`src/rtl/dfr_pkg.sv`:
```
// Shared types and helpers for the delayed-feedback reservoir readout.
package dfr_pkg;

    typedef enum logic [1:0] {
        ACC,
        FLUSH,
        HOLD
    } readout_state_t;

    // Accumulator width that cannot overflow when summing num_nodes full products.
    function automatic int acc_width(input int data_width, input int num_nodes);
        return 2 * data_width + $clog2(num_nodes);
    endfunction

endpackage

```
`src/rtl/dfr_weight_rf.sv`:
```
// Per-node readout weight store: synchronous write, asynchronous read, cleared on reset.
module dfr_weight_rf #(
    parameter int DATA_WIDTH = 32,
    parameter int NUM_NODES  = 16
) (
    input  logic                         clk,
    input  logic                         rst,
    input  logic                         wr_en,
    input  logic [$clog2(NUM_NODES)-1:0] wr_addr,
    input  logic [DATA_WIDTH-1:0]        wr_data,
    input  logic [$clog2(NUM_NODES)-1:0] rd_addr,
    output logic [DATA_WIDTH-1:0]        rd_data
);

    logic [NUM_NODES-1:0][DATA_WIDTH-1:0] mem;

    // Reads see the pre-edge contents, so a same-edge read and write returns the old weight.
    assign rd_data = mem[rd_addr];

    always_ff @(posedge clk) begin
        if (rst) begin
            mem <= '0;
        end else if (wr_en) begin
            mem[wr_addr] <= wr_data;
        end
    end

endmodule

```
`src/rtl/dfr_readout_mac.sv`:
```
// Reservoir readout: multiplies each streamed node state by its weight and emits one frame sum.
module dfr_readout_mac
    import dfr_pkg::*;
#(
    parameter int DATA_WIDTH = 32,
    parameter int NUM_NODES  = 16,
    parameter int ACC_WIDTH  = acc_width(DATA_WIDTH, NUM_NODES)
) (
    input  logic                         clk,
    input  logic                         rst,
    input  logic                         weight_wr_en,
    input  logic [$clog2(NUM_NODES)-1:0] weight_wr_addr,
    input  logic [DATA_WIDTH-1:0]        weight_wr_data,
    input  logic                         node_valid,
    input  logic [DATA_WIDTH-1:0]        node_data,
    output logic                         node_ready,
    output logic                         out_valid,
    output logic [ACC_WIDTH-1:0]         out_data,
    input  logic                         out_ready,
    output logic [$clog2(NUM_NODES)-1:0] node_idx
);

    localparam int IDX_W  = $clog2(NUM_NODES);
    localparam int PROD_W = 2 * DATA_WIDTH;

    readout_state_t state, state_nxt;

    logic [DATA_WIDTH-1:0]       weight_rd;
    logic signed [PROD_W-1:0]    prod;
    logic signed [PROD_W-1:0]    prod_reg;
    logic                        prod_vld;
    logic signed [ACC_WIDTH-1:0] acc;
    logic signed [ACC_WIDTH-1:0] prod_ext;
    logic                        accept;
    logic                        last;

    dfr_weight_rf #(
        .DATA_WIDTH (DATA_WIDTH),
        .NUM_NODES  (NUM_NODES)
    ) u_weight_rf (
        .clk     (clk),
        .rst     (rst),
        .wr_en   (weight_wr_en),
        .wr_addr (weight_wr_addr),
        .wr_data (weight_wr_data),
        .rd_addr (node_idx),
        .rd_data (weight_rd)
    );

    assign node_ready = (state == ACC);
    assign out_valid  = (state == HOLD);
    assign out_data   = acc;
    assign accept     = node_valid && node_ready;
    assign last       = (node_idx == IDX_W'(NUM_NODES - 1));
    assign prod       = $signed(node_data) * $signed(weight_rd);
    assign prod_ext   = ACC_WIDTH'(prod_reg);

    always_ff @(posedge clk) begin
        if (rst) begin
            state <= ACC;
        end else begin
            state <= state_nxt;
        end
    end

    always_comb begin
        state_nxt = state;
        case (state)
            ACC:     if (accept && last) state_nxt = FLUSH;
            FLUSH:   state_nxt = HOLD;
            HOLD:    if (out_ready) state_nxt = ACC;
            default: state_nxt = ACC;
        endcase
    end

    // One-deep product pipeline: the product of node k is accumulated while node k+1 multiplies.
    always_ff @(posedge clk) begin
        if (rst) begin
            acc      <= '0;
            prod_reg <= '0;
            prod_vld <= 1'b0;
            node_idx <= '0;
        end else begin
            case (state)
                ACC: begin
                    if (prod_vld) acc <= acc + prod_ext;
                    if (accept) begin
                        prod_reg <= prod;
                        prod_vld <= 1'b1;
                        node_idx <= last ? '0 : node_idx + IDX_W'(1);
                    end else begin
                        prod_vld <= 1'b0;
                    end
                end
                FLUSH: begin
                    acc      <= acc + prod_ext;
                    prod_vld <= 1'b0;
                end
                HOLD: begin
                    if (out_ready) acc <= '0;
                end
                default: ;
            endcase
        end
    end

endmodule

```
`config.mk`:
```
export PLATFORM = asap7
export DESIGN_NAME = dfr_readout_mac
export DESIGN_NICKNAME = d
export VERILOG_FILES = /design/src/rtl/dfr_pkg.sv /design/src/rtl/dfr_weight_rf.sv /design/src/rtl/dfr_readout_mac.sv
export SDC_FILE = /design/constraint.sdc
export NUM_CORES = 2
export LEC_CHECK = 0
export ABC_AREA = 0
export BUFFER_PORTS_ARGS = -buffer_cell BUFx2_ASAP7_75t_R
export CAP_MARGIN = 20
export CORE_AREA = 1 1 54.3 33.2
export CORNER = WC
export DETAILED_ROUTE_END_ITERATION = 8
export DIE_AREA = 0 0 55.3 34.2
export HOLD_SLACK_MARGIN = 10.0
export PLACE_DENSITY = 0.87
export SLEW_MARGIN = 20
export SYNTH_ARGS = -nofsm -noshare
export SYNTH_HDL_FRONTEND = slang
export SYNTH_HIERARCHICAL = 1
export SYNTH_MINIMUM_KEEP_SIZE = 0
export SYNTH_SLANG_ARGS = --single-unit
```
`constraint.sdc`:
```
# times in ps, capacitances in fF
create_clock -name clk -period 4690 [get_ports clk]
set_clock_uncertainty 10 [all_clocks]
set_input_delay 938 -clock clk [delete_from_list [all_inputs] [get_ports clk]]
set_output_delay 938 -clock clk [all_outputs]
set_load 0.5 [all_outputs]
```
==> results.cfg <==
[status]
status = finished clean

[floorplan]
die_h_um = 34.2
rows = 118
dieArea_um2 = 1890
ios = 147
die-width_um = 55.3
start_util_pct = 64.9
core_um2 = 1700

[cts]
post_cts_resized = 0
ctsHtreeMaxLevel = 2
ctsRootBufferMaster = BUFx16f
tritoncts = done
clkLatencyLatePin_ps = 124
clk_pin_slew_ps = 23
cts_setup_buffers = 0
cts_buffers = 34
max-clock-path-buffers = 3
cts_sinks = 651
hold_buffers = 0

[route]
wl_per_cell_um = 2.68
initialDrtViolationCount = 3020
drc = 0
drt-total-wl_mm = 25.2
antenna_left = 0
via_count = 76582
viasPerCell = 8.14
dr.pass1.iters = 8

[logic_synthesis]
synth_cell_types = 50
ys_ff_latch = 651
synth.area.top_cells = FAx1 19%, DFFHQNx1 17%, OA211x2 9.3%, INVx1 9.0%, NAND2x1 8.6%
synthesis.nets = 10991
postSynthCellCount = 9891
synth-main-ff-cell = DFFHQNx1
synth_top_cell_by_area = FAx1
synth_top_area_share_pct = 19.0
synth_area_um2 = 1100
yosysSeqAreaShare_pct = 17.2
ys_warn_count = 33
synthArstFlopShare_pct = 0
syn_avg_cell_area_um2 = 0.111

[sta]
period_share_pct = 56.7
slew_headroom_pct = 18.5
max_freq_mhz = 376
setup_viol_count_final = 0
worstMarginPinSlew_ps = 261
rsz0062_at_grt = false
period_needed_ps = 2658
finalSetupTns_ps = 0
finalHoldViolCount = 0
timing.final.ws_setup_ps = 2032
maxSlewViolCount = 0

[worst_setup_path]
startpoint_type = input pin
crit_slowest_cell = FAx1
endpoint_kind = flip-flop
path_delay_family = adder cells
crit_fanout = 37
cp.depth = 29
max_stage_delay_ps = 128
required_ps = 4783
worstRegToRegCells = 35
crit_buf_inv = 10
worstPathArrival_ps = 2752
criticalPathCategory = in2reg

[finish]
largest_reg_flops = 512
drive_gt1_share_pct = 36.3
diodes = 0
fillers = 7547
fin_nets = 10125
regArea_um2 = 190
multi_input_area_um2 = 707
syn2layout_area_growth_pct = -4.36

[place]
routabilityCongestion = 0.681
dp_hpwl_mm = 19.1
port_buffers = 146
preCtsSetupSlack_ps = 1996

[grt]
grt_pass1_wl_mm = 38.5
overflow = 0
grt_pass1_vias = 69486
top_usage_layer = M2
m3_usage_pct = 27.0
grt_start_max_net_pins = 119
grt_usage_pct = 15.7
grt_util_m4_pct = 11.0
grt_use_m2_pct = 38.0

[flow_run]
cap_violations = 0

[min_path]
hold_path_depth = 2
hp-class = reg2reg
through the flow:
step | hold slack (ps) | cell area, um^2 | utilization [%] | instances
after floorplan | 77.3 | 1100 | - | 9891
after global placement | 86.2 | 1030 | 60.5 | 9311
after detailed placement | 88.1 | 1030 | 60.6 | 9320
after CTS | 84.1 | 1050 | 61.8 | 9382
after global routing | 90.2 | 1050 | 62.1 | 9407
final | 82.0 | 1050 | 62.1 | 9407
cells by family (layout without fill, tap and decap cells):
group,count (synthesis),in the layout,synth area share [%]
xor gates and xnor gates,443,443,6.46
AOI/OAI and AO/OA,1424,1424,15.0
buffers and inverters,3460,2620,18.5
adders and majority gates,1180,1180,20.9
DFF,651,651,17.2
and+or+nand+nor,2733,2733,21.9
worst min-delay path, cell delays in order (launching register included):
cell      delay (ps)
DFFHQNx1          77
OR4x1             26
INVx1             13
routing by layer:
metal  routed length (um)  vias to the layer above  share of wire [%]
M7                      1                        -             0.0040
M6                    167                        4               0.66
M5                    507                      128                2.0
M4                   6310                      661                 25
M3                  10600                     8774                 42
M2                   7600                    41397                 30
M1                      -                    25618                  -
path summary, 6_finish.rpt:
path | from | endpoint | slack (ps)
worst min register to register | node_idx[3] | state[0] | 82
worst max-delay path | node_data[1] | prod_reg[59] | 2032
worst min-delay path | node_idx[3] | state[0] | 82
worst max register to register | node_idx[1] | prod_reg[59] | 2220
cell usage after synthesis, drive strengths merged, types with 121 or more instances:
| cell | number |
|---|---|
| AO21 | 141 |
| AND3 | 121 |
| NOR2 | 145 |
| MAJ | 153 |
| OR2 | 146 |
| XNOR2 | 240 |
| OA21 | 152 |
| NAND2 | 1082 |
| XOR2 | 203 |
| DFFHQN | 651 |
| FA | 1027 |
| BUF | 1180 |
| OA211 | 875 |
| INV | 2280 |
| AND2 | 1063 |
placed cells by master, fill, tap and decap left out, types with 17 or more instances in the layout:
master       n
FAx1      1027
NOR2x1     145
AND3x1     121
AOI21x1     51
INVx1     2269
NAND2x1   1081
AO21x1     137
XNOR2x2    240
OR2x2      146
AND2x2    1062
DFFHQNx1   651
AND4x1      33
OR3x1       93
MAJx2      153
OAI21x1     63
BUFx24      34
OA21x2     152
BUFx3       17
OA211x2    875
OR4x1       29
BUFx2      208
OA33x2      65
XOR2x2     202
layout make-up:
class | instances | share of cell area, %
clock inverters | 15 | 0.202
well taps | 356 | 0.986
clock buffers | 47 | 1.68
flip-flops and latches | 651 | 18.0
inverters | 2280 | 9.50
repair buffers | 278 | 2.40
multi-input cells | 5780 | 67.2
Power is left out: the tool's default activity adds up to more than one toggle a clock period on the data nets, which glitch-free logic cannot reach.
